--- src/rtl/johnson_pkg.sv ---
// Shared encodings for the Johnson sequencing controller and its phase consumers.
// Latency: n/a (types and constants only).
// Backpressure: n/a.
//
// Contents:
//   state_t  - controller FSM encoding (IDLE / RUN / HOLD)
//   DIR_FWD, DIR_REV - step direction constants
package johnson_pkg;

    typedef enum logic [1:0] {
        S_IDLE = 2'd0,
        S_RUN  = 2'd1,
        S_HOLD = 2'd2
    } state_t;

    localparam logic DIR_FWD = 1'b0;
    localparam logic DIR_REV = 1'b1;

endpackage

--- src/rtl/johnson_decode.sv ---
// Maps a WIDTH-stage Johnson code to its ring position and a one-hot phase vector.
// Latency: purely combinational, zero cycles.
// Backpressure: none; output follows count continuously.
//
// Ports:
//   count     in   WIDTH            Johnson code
//   phase_idx out  $clog2(2*WIDTH)  ring position 0..2*WIDTH-1
//   phase     out  2*WIDTH          one-hot of phase_idx
module johnson_decode #(
    parameter int WIDTH = 4
) (
    input  logic [WIDTH-1:0]             count,
    output logic [$clog2(2*WIDTH)-1:0]   phase_idx,
    output logic [2*WIDTH-1:0]           phase
);

    localparam int IDX_W = $clog2(2*WIDTH);

    // 2*WIDTH may equal 2**IDX_W, in which case this truncates to zero; the
    // modular subtraction below still yields 2*WIDTH - popcount.
    localparam logic [IDX_W-1:0]   RING = IDX_W'(2*WIDTH);
    localparam logic [2*WIDTH-1:0] ONE  = {{(2*WIDTH-1){1'b0}}, 1'b1};

    logic [IDX_W-1:0] pop;

    always_comb begin
        pop = '0;
        for (int i = 0; i < WIDTH; i++) begin
            pop = pop + {{(IDX_W-1){1'b0}}, count[i]};
        end
    end

    // First half of the ring fills from the MSB down (MSB set, or all-zero);
    // second half drains from the MSB, so its position counts back from 2*WIDTH.
    always_comb begin
        if (count[WIDTH-1] || (count == '0)) begin
            phase_idx = pop;
        end else begin
            phase_idx = RING - pop;
        end
    end

    assign phase = ONE << phase_idx;

endmodule

--- src/rtl/johnson_seq_ctrl.sv ---
// Steps a Johnson register a commanded number of times, fwd/rev, with hold/abort.
// Latency: start accepted at E0, step k lands at E0+k, done pulses with final step.
// Backpressure: start is only taken in IDLE; starts while busy are dropped, not queued.
//
// Ports:
//   clk, reset             clock and synchronous active-high reset
//   start, steps, dir      command strobe with step count and direction
//   hold, abort            pause / cancel of the running command
//   clr                    zero the Johnson register while idle
//   busy, done             command in progress / one-cycle completion pulse
//   count                  Johnson register
//   phase_idx, phase       decoded ring position and its one-hot
module johnson_seq_ctrl #(
    parameter int WIDTH = 4,
    parameter int CNT_W = 8
) (
    input  logic                         clk,
    input  logic                         reset,
    input  logic                         start,
    input  logic [CNT_W-1:0]             steps,
    input  logic                         dir,
    input  logic                         hold,
    input  logic                         abort,
    input  logic                         clr,
    output logic                         busy,
    output logic                         done,
    output logic [WIDTH-1:0]             count,
    output logic [$clog2(2*WIDTH)-1:0]   phase_idx,
    output logic [2*WIDTH-1:0]           phase
);

    import johnson_pkg::*;

    state_t             state_q, state_d;
    logic [CNT_W-1:0]   rem_q,   rem_d;
    logic               dir_q,   dir_d;
    logic [WIDTH-1:0]   count_q, count_d;
    logic               done_q,  done_d;

    logic [WIDTH-1:0]   count_fwd;
    logic [WIDTH-1:0]   count_rev;

    // Reverse is the exact inverse of forward, so a rev step undoes a fwd step.
    assign count_fwd = {~count_q[0], count_q[WIDTH-1:1]};
    assign count_rev = {count_q[WIDTH-2:0], ~count_q[WIDTH-1]};

    always_ff @(posedge clk) begin
        if (reset) begin
            state_q <= S_IDLE;
            rem_q   <= '0;
            dir_q   <= DIR_FWD;
            count_q <= '0;
            done_q  <= 1'b0;
        end else begin
            state_q <= state_d;
            rem_q   <= rem_d;
            dir_q   <= dir_d;
            count_q <= count_d;
            done_q  <= done_d;
        end
    end

    always_comb begin
        state_d = state_q;
        rem_d   = rem_q;
        dir_d   = dir_q;
        count_d = count_q;
        done_d  = 1'b0;

        case (state_q)
            S_IDLE: begin
                // start outranks clr; a zero-step command completes immediately.
                if (start) begin
                    if (steps != '0) begin
                        rem_d   = steps;
                        dir_d   = dir;
                        state_d = S_RUN;
                    end else begin
                        done_d  = 1'b1;
                    end
                end else if (clr) begin
                    count_d = '0;
                end
            end

            S_RUN: begin
                if (abort) begin
                    rem_d   = '0;
                    state_d = S_IDLE;
                end else if (hold) begin
                    state_d = S_HOLD;
                end else begin
                    count_d = (dir_q == DIR_REV) ? count_rev : count_fwd;
                    rem_d   = rem_q - CNT_W'(1);
                    if (rem_q == CNT_W'(1)) begin
                        state_d = S_IDLE;
                        done_d  = 1'b1;
                    end
                end
            end

            S_HOLD: begin
                // Release returns to RUN without stepping: one bubble edge.
                if (abort) begin
                    rem_d   = '0;
                    state_d = S_IDLE;
                end else if (!hold) begin
                    state_d = S_RUN;
                end
            end

            default: begin
                rem_d   = '0;
                state_d = S_IDLE;
            end
        endcase
    end

    assign busy  = (state_q == S_RUN) || (state_q == S_HOLD);
    assign done  = done_q;
    assign count = count_q;

    johnson_decode #(
        .WIDTH (WIDTH)
    ) u_decode (
        .count     (count_q),
        .phase_idx (phase_idx),
        .phase     (phase)
    );

endmodule

--- config.mk ---
export PLATFORM = asap7
export DESIGN_NAME = johnson_seq_ctrl
export DESIGN_NICKNAME = d
export VERILOG_FILES = /design/src/rtl/johnson_pkg.sv /design/src/rtl/johnson_decode.sv /design/src/rtl/johnson_seq_ctrl.sv
export SDC_FILE = /design/constraint.sdc
export NUM_CORES = 1
export LEC_CHECK = 0
export CELL_PAD_IN_SITES_DETAIL_PLACEMENT = 1
export CELL_PAD_IN_SITES_GLOBAL_PLACEMENT = 2
export CORE_MARGIN = 1
export CORE_UTILIZATION = 40
export CORNER = WC
export DETAILED_ROUTE_END_ITERATION = 10
export DONT_BUFFER_PORTS = 1
export PLACE_DENSITY = 0.77
export SLEW_MARGIN = 10
export SYNTH_ARGS = -nofsm -noshare
export SYNTH_HDL_FRONTEND = slang
export SYNTH_HIERARCHICAL = 1
export SYNTH_MINIMUM_KEEP_SIZE = 0
export SYNTH_SLANG_ARGS = --single-unit
--- constraint.sdc ---
# times in ps, capacitances in fF
create_clock -name clk -period 700 [get_ports clk]
set_clock_uncertainty 20 [all_clocks]
set_input_delay 140 -clock clk [delete_from_list [all_inputs] [get_ports clk]]
set_output_delay 140 -clock clk [all_outputs]
set_load 5 [all_outputs]
==> results by group, run 1 <==
Clocking
  – Resized Gates After CTS: 0
  – CTS max path bufs: 2
  – Clock Latency Late Sink: around 64 ps
  – CTS tree: done
  – Sink Count: 16
  – # H-tree levels: 1
  – CTS Hold Bufs: 0
  – CTS clk-pin slew, worst paths: 40 ps
  – Root buffer cell: BUFx2
  – Inserted Clock Buffers: 3

Die
  – Top-level port count: 32
  – Die area: slightly below 90 sq um
  – Die X: 9.36 microns
  – Core region area: approximately 51 sq um
  – Initial Util: 42.3%
  – # rows: 26
  – Die Y-Extent: 9.36 microns

Setup path
  – CP Data Required Time: 540 ps
  – Critical Path AT: 489 ps
  – Worst Setup Start Kind: flop
  – Worst Setup End Kind: output port
  – R2R depth: 4
  – Largest fanout on the critical path: 5
  – Crit Path Category: reg -> out

Timing
  – Final min period: 649 ps
  – Worst slew pin tran: around 230 ps
  – Crit share post-route: 92.7%
  – Max-slew violation count: 0
  – Slew HR: 29.6%
  – Setup TNS: 0 ps
  – Fin. Hold Viols: 0
  – Setup-failing EPs final: 0
  – Fmax: 1540 MHz
  – RSZ-0062 raised after global routing: no

Placement
  – DPL Wire Length: 372 microns
  – GPL Wtd Cong: 0.549
  – DP Cell Count: 213
  – I/O Buffers: 0

Yosys
  – Synth Register Bits: 16
  – Seq/Total Area, Yosys: between 20% and 30%
  – Syn nets: 192
  – Area contributors post-synth: DFFHQNx1, AND3x1, AND4x1, BUFx2, BUFx6f
  – Yosys top cell by area: DFFHQNx1
  – Netlist cell types: 36
  – Synth Flop Type: DFFHQNx1
  – Top cell type's share of synthesized area: 21.5%
  – Synthesis warning total: 33
  – Post-Syn Area: 21.7 sq um
  – Avg Cell Area, Syn: ~0.12 sq um
  – Post-Synthesis Cells: between 150 and 200
  – Async set-reset flop share out of synthesis: 0%

Run status
  – Outcome: complete, no violations

Finish
  – Fraction of layout cells with a size suffix above 1: 31.9%
  – Layout Cells excl Fill: 218
  – # diodes: 0
  – Net count, final: 184
  – Commonest cells after routing, fill and taps aside: DFFHQNx1, INVx1, AND3x1
  – Area growth, synth to finish: 1.68%
  – Commonest non-fill, non-tap cell in the layout: DFFHQNx1

Power and ir drop
  – Clock share of power: 13.3%
  – Reg power frac: 37.7%
  – P_sw: 0.0298 mW
  – PnR Total Power: 0.0736 mW
  – Pleak: 230 nW
  – Combinational Power Share: 49.0%
  – Sw Ratio: 40.6%
  – PwrDens: 3340 mW/mm^2
  – VDD IR-drop max: 0.000623 V
  – Pint: 0.0435 mW

Route
  – Via density: 7.31
  – Final wirelength: 465 microns
  – DRC viols: 0
  – DR pass1 iterations: 4
  – DR WL/cell: 2.13 microns
  – Via count: approximately 1600
  – Remaining antenna violation count: 0
  – Initial drt markers: 19

GRT
  – First-pass GRT wire length: 741 microns
  – GRT Overall Usage: under 10%
  – Pin count of the biggest net entering global routing: 16
  – Number of global-route vias before repair: 1606
  – GR Overflow Total: 0

Hold path
  – Hold WC Path Type: in -> reg
  – Min-Delay Path Depth: 1

Run
  – Max cap viols: 0
==> area by class of cell <==
class,count,area [sq um]
well taps,52,1.52
clock buffers,3,0.219
multi-input cells,123,14.3
repair buffers,5,0.379
fillers,346,29.1
inverters,19,0.948
flip-flops and latches,16,4.67
==> registers in the layout, summed over array words and instances (netlist names) <==
register	flops
rem_q	8
count	4
state_q	2
dir_q	1
done	1
==> synthesized netlist by cell type, types with 5 or more instances <==
cell type and n:
OR4x1 8, AND4x1 9, BUFx6f 6, AO21x1 7, AO32x1 5, AND3x1 11, INVx1 14, DFFHQNx1 16
NOR2x1 7, AND2x2 7, OA211x2 7, BUFx2 12, NAND2x1 10, OAI21x1 5
==> routing by layer <==
layer	routed length, microns	track usage, %	part of all wire (%)
M2	173	13.1	37
M3	228	14.0	49
M4	47	2.63	10
M5	16	2.25	3.4
M6	0	0	0
M7	0	0	0
==> metrics by stage <==
stage | setup WS, ps | hold slack (ps) | utilization (%) | cell area [sq um]
after floorplan | 20.3 | 77.7 | - | 21.7
after global placement | 83.3 | 83.7 | 42.3 | 21.7
after detailed placement | 59.5 | 83.7 | 42.3 | 21.7
after CTS | 53.7 | 38.0 | 43.0 | 22.0
after global routing | 32.3 | 35.4 | 43.0 | 22.0
final | 51.1 | 40.0 | 43.0 | 22.0
==> kinds of logic after synthesis <==
logic type,after synthesis,synth area share (%)
flip-flops,16,21.5
AND/OR/NAND/NOR,69,32.2
XOR/XNOR,6,4.44
AO/OA/AOI/OAI,47,28.4
adder cells (fa/ha/maj),1,0.942
buffers and inverters,37,12.4
==> final timing paths <==
kind | to | slack, ps | startpoint
hold / removal | rem_q[1] | 40 | reset
setup reg to reg | rem_q[2] | 177 | state_q[1]
setup / recovery | phase[2] | 51 | count[0]
hold reg to reg | rem_q[7] | 85 | rem_q[7]
==> power by group through the flow <==
stage	Sequential (mW)	Combinational, mW	Clock [mW]
6_report	0.0277	0.0360	0.00982
5_1_grt	0.0279	0.0376	0.0107
4_1_cts	0.0277	0.0362	0.0101
3_5_place_dp	0.0285	0.0353	0
3_3_place_gp	0.0285	0.0349	0
2_1_floorplan	0.0271	0.0360	0
==> worst max-delay path: stages (launching register included) <==
cell and delay, ps:
DFFHQNx1 98, INVx1 31, INVx2 25, FAx1 86, BUFx3 42, INVx2 17
AND2x2 35, AO32x1 38, AO22x2 52
==> what timing repair did <==
action                                  CTS  global route
endpoints found under the setup margin    4             0
setup buffers                             2             0
hold endpoints to repair                  0             0
Note: power is estimated with default switching activity, not from simulation.
==> run 2, diff against run 1 <==
CELL_PAD_IN_SITES_DETAIL_PLACEMENT = 0   (was 1)
CELL_PAD_IN_SITES_GLOBAL_PLACEMENT = 1   (was 2)
CORE_UTILIZATION = 49   (was 40)
PLACE_DENSITY = 0.78   (was 0.77)
==> results by group, run 2 (synthesized netlist as in run 1, its figures left out) <==
Run status
  – Outcome: complete, no violations (unchanged)

Route
  – DRT M2 WL: 146 microns (was 173 microns)
  – Remaining antenna violation count: 0 (unchanged)
  – M4 Wirelength: 45 microns (was 47 microns)
  – DR WL/cell: 1.92 microns (was 2.13 microns)
  – Via density: 7.34 (was 7.31)
  – Initial drt markers: 9 (was 19)
  – Final wirelength: 411 microns (was 465 microns)
  – Via count: 1570 (was 1594)
  – DR pass1 iterations: 4 (unchanged)
  – DRC viols: 0 (unchanged)
  – M3 wire length: 205 microns (was 228 microns)

GRT
  – M2 Use GR: 13.7% (was 13.1%)
  – First-pass GRT wire length: 660 microns (was 741 microns)
  – GRT Overall Usage: 6.79% (was 6.61%)
  – Number of global-route vias before repair: 1459 (was 1606)
  – Busiest grt layer: M3 (unchanged)
  – M3 usage: 14.0% (about the same)
  – Grt M4 use: 2.89% (was 2.63%)
  – GR Overflow Total: 0 (unchanged)
  – Pin count of the biggest net entering global routing: 16 (unchanged)

Placement
  – DP Cell Count: 209 (was 213)
  – Placement-stage cell area: 21.5 sq um (was 21.7 sq um)
  – Place WS: 66.1 ps (was 59.5 ps)
  – GPL Wtd Cong: 0.531 (was 0.549)
  – I/O Buffers: 0 (unchanged)
  – DPL Wire Length: 320 microns (was 372 microns)

Finish
  – Commonest non-fill, non-tap cell in the layout: DFFHQNx1 (unchanged)
  – Fraction of layout cells with a size suffix above 1: 31.9% (unchanged)
  – Net count, final: 183 (was 184)
  – # fillers: 232 (was 346)
  – Layout Cells excl Fill: 214 (was 218)
  – # diodes: 0 (unchanged)
  – Reg with most FFs: rem_q (unchanged)
  – Max reg flops: 8 (unchanged)
  – Multi-input gate area: 14.3 sq um (unchanged)
  – Commonest cells after routing, fill and taps aside: DFFHQNx1, INVx1, AND3x1 (unchanged)
  – Area growth, synth to finish: 1.35% (was 1.68%)
  – Post-Layout Inst Area: 22.0 sq um (about the same)
  – Register area: 4.67 sq um (unchanged)

Setup path
  – WP buf/inv: 4 (unchanged)
  – Instance count on the critical path: 8 (unchanged)
  – Worst Setup Start Kind: flop (unchanged)
  – R2r setup slk: 188 ps (was 177 ps)
  – Reg-to-reg endpoint: rem_q[2] (unchanged)
  – Critical path's largest stage delay: 98 ps (about the same)
  – Critical Path AT: 485 ps (was 489 ps)
  – Crit-path most repeated cell: INVx2 (unchanged)
  – Largest fanout on the critical path: 5 (unchanged)
  – Highest-delay cell along the critical path: DFFHQNx1 (unchanged)
  – R2R depth: 4 (unchanged)
  – CP Data Required Time: 540 ps (about the same)
  – Critical path, cell by cell: INVx1 -> INVx2 -> FAx1 -> BUFx3 -> INVx2 -> AND2x2 -> AO32x1 -> AO22x2 (unchanged)
  – Crit Path Category: reg -> out (unchanged)
  – Worst Setup End Kind: output port (unchanged)
  – FF-to-FF Start: state_q[1] (unchanged)
  – Critical path's top delay family: buffers and inverters (unchanged)

Power and ir drop
  – VDD IR-drop max: 0.000574 V (was 0.000623 V)
  – P_sw: 0.0298 mW (about the same)
  – PwrDens: 3420 mW/mm^2 (was 3340 mW/mm^2)
  – Combinational Power Share: 46.8% (was 49.0%)
  – Clock share of power: 16.4% (was 13.3%)
  – Pint: 0.0452 mW (was 0.0435 mW)
  – Sw Ratio: 39.7% (was 40.6%)
  – Pleak: 231 nW (was 230 nW)
  – Reg power frac: 36.8% (was 37.7%)

Clocking
  – Root buffer cell: BUFx2 (unchanged)
  – Resized Gates After CTS: 0 (unchanged)
  – Clock Latency Late Sink: 66 ps (was 64 ps)
  – CTS max path bufs: 2 (unchanged)
  – Sink Count: 16 (unchanged)
  – # H-tree levels: 1 (unchanged)
  – Inserted Clock Buffers: 3 (unchanged)
  – CTS tree: done (unchanged)
  – CTS clk-pin slew, worst paths: 46 ps (was 40 ps)

Hold path
  – Hold_sp: reset (unchanged)
  – Hold WC Path Type: in -> reg (unchanged)
  – Min-Delay Path Depth: 1 (unchanged)
  – Hold Path Sink: rem_q[1] (unchanged)

Timing
  – Setup-failing EPs final: 0 (unchanged)
  – RSZ-0062 raised after global routing: no (unchanged)
  – Worst slew pin tran: 222 ps (was 225 ps)
  – Final WS setup: 54.9 ps (was 51.1 ps)
  – Worst hold margin: 35.8 ps (was 40.0 ps)
  – Crit share post-route: 92.2% (was 92.7%)
  – Fmax: 1550 MHz (was 1540 MHz)
  – Max-slew violation count: 0 (unchanged)
  – Slew HR: 30.7% (was 29.6%)
  – Fin. Hold Viols: 0 (unchanged)
  – Setup TNS: 0 ps (unchanged)
  – Final min period: 645 ps (was 649 ps)

Die
  – # rows: 24 (was 26)
  – Top-level port count: 32 (unchanged)
  – Core region area: 42.7 sq um (was 51.2 sq um)
  – Die X: 8.65 microns (was 9.36 microns)
  – Die area: 74.8 sq um (was 87.6 sq um)
  – Initial Util: 50.8% (was 42.3%)
  – Die Y-Extent: 8.65 microns (was 9.36 microns)

Run
  – Max cap viols: 0 (unchanged)
[run 2: cell count changes in the layout (fill, tap and decap cells not counted)]
cell	change
BUFx2	-1
BUFx4f	+1
[run 2: through the flow]
step | power [mW] | utilization, %
floorplan | 0.0631 | -
global placement | 0.0631 | 50.4
detailed placement | 0.0633 | 50.4
CTS | 0.0756 | 51.4
global route | 0.0778 | 51.4
finish | 0.0752 | 51.4
[run 2: cell type report]
| class | count | share of cell area, % |
|---|---|---|
| tap | 48 | 6.37 |
| timing repair buffer | 4 | 1.39 |
| inverter | 19 | 4.32 |
| multi-input combinational | 123 | 65.1 |
| sequential | 16 | 21.2 |
| clock buffer | 4 | 1.53 |
[run 2: metal layers]
metal | vias up | part of all wire [%]
M2 | 828 | 36
M4 | 14 | 11
M7 | - | 0
M1 | 621 | -
M3 | 107 | 50
M5 | 0 | 3.2
M6 | 0 | 0
[run 2: power groups by stage]
stage / registers [mW] / logic [mW] / clock network [mW]
floorplan: 0.0271 / 0.0360 / 0
global placement: 0.0284 / 0.0346 / 0
detailed placement: 0.0285 / 0.0348 / 0
CTS: 0.0277 / 0.0353 / 0.0126
global route: 0.0279 / 0.0367 / 0.0133
finish: 0.0277 / 0.0352 / 0.0123
[run 2: timing repair]
item                                    in CTS  in global routing
endpoints found under the hold margin        0                  0
endpoints found under the setup margin       4                  0
hold buffers                                 0                  0
setup buffers                                1                  0
[run 2: worst max-delay path by stage]
stage	from	to	slack [ps]
5_1_grt	count[0]	phase[2]	31
3_3_place_gp	count[1]	phase[7]	73
4_1_cts	count[0]	phase[6]	54
6_report	count[0]	phase[6]	55
2_1_floorplan	count[1]	phase[6]	20
3_5_place_dp	count[0]	phase[3]	66
==> run 3, diff against run 2 <==
CORE_UTILIZATION = 48   (was 49)
PLACE_DENSITY = 0.77   (was 0.78)
SYNTH_HIERARCHICAL = default   (was 1)
SYNTH_MINIMUM_KEEP_SIZE = default   (was 0)
==> results by group, run 3 <==
Run status
  – Outcome: complete, no violations (unchanged)

Yosys
  – Seq/Total Area, Yosys: 26.0% (was 21.5%)
  – Avg Cell Area, Syn: 0.120 sq um (was 0.123 sq um)
  – Post-Syn Area: 17.9 sq um (was 21.7 sq um)
  – Yosys top cell by area: DFFHQNx1 (unchanged)
  – Top post-synthesis cells by count: AND3x1, DFFHQNx1, NAND2x1, INVx1, NOR2x1 (was DFFHQNx1, INVx1, BUFx2, AND3x1, NAND2x1)
  – Top cell type's share of synthesized area: 26.0% (was 21.5%)
  – Async set-reset flop share out of synthesis: 0% (unchanged)
  – Synth Register Bits: 16 (unchanged)
  – Post-Synthesis Cells: 149 (was 176)
  – Area contributors post-synth: DFFHQNx1, AND3x1, NAND2x1, AO221x2, XNOR2x2 (was DFFHQNx1, AND3x1, AND4x1, BUFx2, BUFx6f)
  – Synth Flop Type: DFFHQNx1 (unchanged)
  – Synthesis warning total: 1 (was 33)
  – Syn nets: 165 (was 192)
  – Netlist cell types: 35 (was 36)

Clocking
  – Clock Latency Late Sink: 66 ps (about the same)
  – Postcts setup bufs: 0 (was 1)
  – CTS clk-pin slew, worst paths: 47 ps (was 46 ps)
  – Sink Count: 16 (unchanged)
  – CTS tree: done (unchanged)
  – CTS Hold Bufs: 0 (unchanged)
  – # H-tree levels: 1 (unchanged)
  – Resized Gates After CTS: 0 (unchanged)
  – Root buffer cell: BUFx2 (unchanged)
  – CTS max path bufs: 2 (unchanged)
  – Inserted Clock Buffers: 3 (unchanged)

GRT
  – First-pass GRT wire length: 513 microns (was 660 microns)
  – Number of global-route vias before repair: 1157 (was 1459)
  – Pin count of the biggest net entering global routing: 17 (was 16)
  – GR Overflow Total: 0 (unchanged)
  – GRT Overall Usage: 6.12% (was 6.79%)

Finish
  – # diodes: 0 (unchanged)
  – Reg with most FFs: rem_q (unchanged)
  – Layout Cells excl Fill: 184 (was 214)
  – Fraction of layout cells with a size suffix above 1: 29.3% (was 31.9%)
  – Max reg flops: 8 (unchanged)
  – Commonest cells after routing, fill and taps aside: AND3x1, DFFHQNx1, NAND2x1 (was DFFHQNx1, INVx1, AND3x1)
  – Area growth, synth to finish: 1.38% (was 1.35%)
  – Net count, final: 157 (was 183)

Die
  – Die area: 65.8 sq um (was 74.8 sq um)
  – Die X: 8.11 microns (was 8.65 microns)
  – Initial Util: 49.9% (was 50.8%)
  – Core region area: 35.9 sq um (was 42.7 sq um)
  – Top-level port count: 32 (unchanged)
  – Die Y-Extent: 8.11 microns (was 8.65 microns)
  – # rows: 22 (was 24)

Route
  – Final wirelength: 320 microns (was 411 microns)
  – DRC viols: 0 (unchanged)
  – Remaining antenna violation count: 0 (unchanged)
  – Initial drt markers: 15 (was 9)
  – DR WL/cell: 1.74 microns (was 1.92 microns)
  – M3 wire length: 146 microns (was 205 microns)
  – M4 Wirelength: 47 microns (was 45 microns)
  – DR pass1 iterations: 3 (was 4)
  – DRT M2 WL: 109 microns (was 146 microns)
  – Via density: 6.88 (was 7.34)
  – Via count: 1266 (was 1570)

Timing
  – Slew HR: 50.0% (was 30.7%)
  – Max-slew violation count: 0 (unchanged)
  – RSZ-0062 raised after global routing: no (unchanged)
  – Setup TNS: 0 ps (unchanged)
  – Worst slew pin tran: 160 ps (was 222 ps)
  – Final min period: 630 ps (was 645 ps)
  – Crit share post-route: 90.0% (was 92.2%)
  – Fmax: 1590 MHz (was 1550 MHz)
  – Fin. Hold Viols: 0 (unchanged)
  – Final WS setup: 70.2 ps (was 54.9 ps)
  – Setup-failing EPs final: 0 (unchanged)

Power and ir drop
  – Pleak: 190 nW (was 231 nW)
  – PnR Total Power: 0.0694 mW (was 0.0752 mW)
  – VDD IR-drop max: 0.000893 V (was 0.000574 V)
  – PwrDens: 3820 mW/mm^2 (was 3420 mW/mm^2)

Setup path
  – CP Data Required Time: 540 ps (about the same)
  – R2R depth: 5 (was 4)
  – Worst Setup Start Kind: flop (unchanged)
  – Worst Setup End Kind: output port (unchanged)
  – Critical Path AT: 470 ps (was 485 ps)
  – Reg-to-reg endpoint: rem_q[2] (unchanged)
  – R2r setup slk: 251 ps (was 188 ps)
  – FF-to-FF Start: state_q[1] (unchanged)
  – Crit Path Category: reg -> out (unchanged)
  – Largest fanout on the critical path: 6 (was 5)

Hold path
  – Hold Path Sink: state_q[1] (was rem_q[1])
  – Min-Delay Path Depth: 1 (unchanged)
  – Hold WC Path Type: in -> reg (unchanged)
  – Hold_sp: hold (was reset)

Placement
  – GPL Wtd Cong: 0.496 (was 0.531)
  – Place WS: 150 ps (was 66.1 ps)
  – DPL Wire Length: 245 microns (was 320 microns)
  – DP Cell Count: 180 (was 209)
  – I/O Buffers: 0 (unchanged)

Run
  – Max cap viols: 0 (unchanged)
-- run 3: cell count changes after synthesis, moves of 4 or more --
cell / previous run / this run
AND3x1: 11 / 16
BUFx6f: 6 / 2
AO32x1: 5 / 1
BUFx3: 0 / 6
BUFx2: 12 / 6
OR4x1: 8 / 3
AO221x2: 0 / 6
AND4x1: 9 / 5
NAND2x1: 10 / 15
-- run 3: metal layers --
layer / part of all wire (%) / track usage [%]
M2: 34 / 12.8
M3: 46 / 11.4
M4: 15 / 3.37
M5: 5.3 / 2.56
M6: 0 / 0
M7: 0 / 0
-- run 3: cell families after synthesis --
kind of cell / share of synthesized area (%)
buf+inv: 12.3
compound gates: 19.0
flops: 26.0
simple gates: 35.3
xor+xnor: 6.27
fa+ha+maj: 1.14
-- run 3: cell type report --
cell class                      count  area [sq um]
Fill cell                         183          17.8
Multi-Input combinational cell    103          11.1
Sequential cell                    16          4.67
Tap cell                           44          1.28
Inverter                           15         0.685
Clock buffer                        4         0.335
Timing Repair Buffer                2         0.146
-- run 3: per-stage QoR --
| step | util (%) | hold WS [ps] | area [sq um] |
|---|---|---|---|
| after global placement | 49.6 | 85.5 | 17.8 |
| after floorplan | - | 82.8 | 17.9 |
| after CTS | 50.6 | 44.2 | 18.2 |
| final | 50.6 | 45.0 | 18.2 |
| after detailed placement | 49.6 | 89.2 | 17.8 |
| after global routing | 50.6 | 39.7 | 18.2 |
-- run 3: worst max-delay path: stages (launching register included) --
cell,delay (ps)
DFFHQNx1,125
INVx1,73
OR3x1,60
AO21x1,76
NOR2x1,69
-- run 3: worst max path at each step --
| stage | slack, ps | from | depth (start not counted) | to |
|---|---|---|---|---|
| finish | 70 | count[2] | 4 | phase[2] |
| global route | 53 | count[2] | 4 | phase[2] |
| CTS | 67 | count[2] | 4 | phase[2] |
| detailed placement | 150 | count[2] | 4 | phase[2] |
| global placement | 152 | count[2] | 4 | phase[2] |
| floorplan | 16 | count[0] | 6 | phase[6] |
-- run 3: power breakdown --
| group | total [mW] | switching, mW | internal, mW |
|---|---|---|---|
| clock | 0.0126 | 0.00709 | 0.00546 |
| combinational | 0.0285 | 0.0152 | 0.0131 |
| sequential | 0.0284 | 0.00411 | 0.0242 |
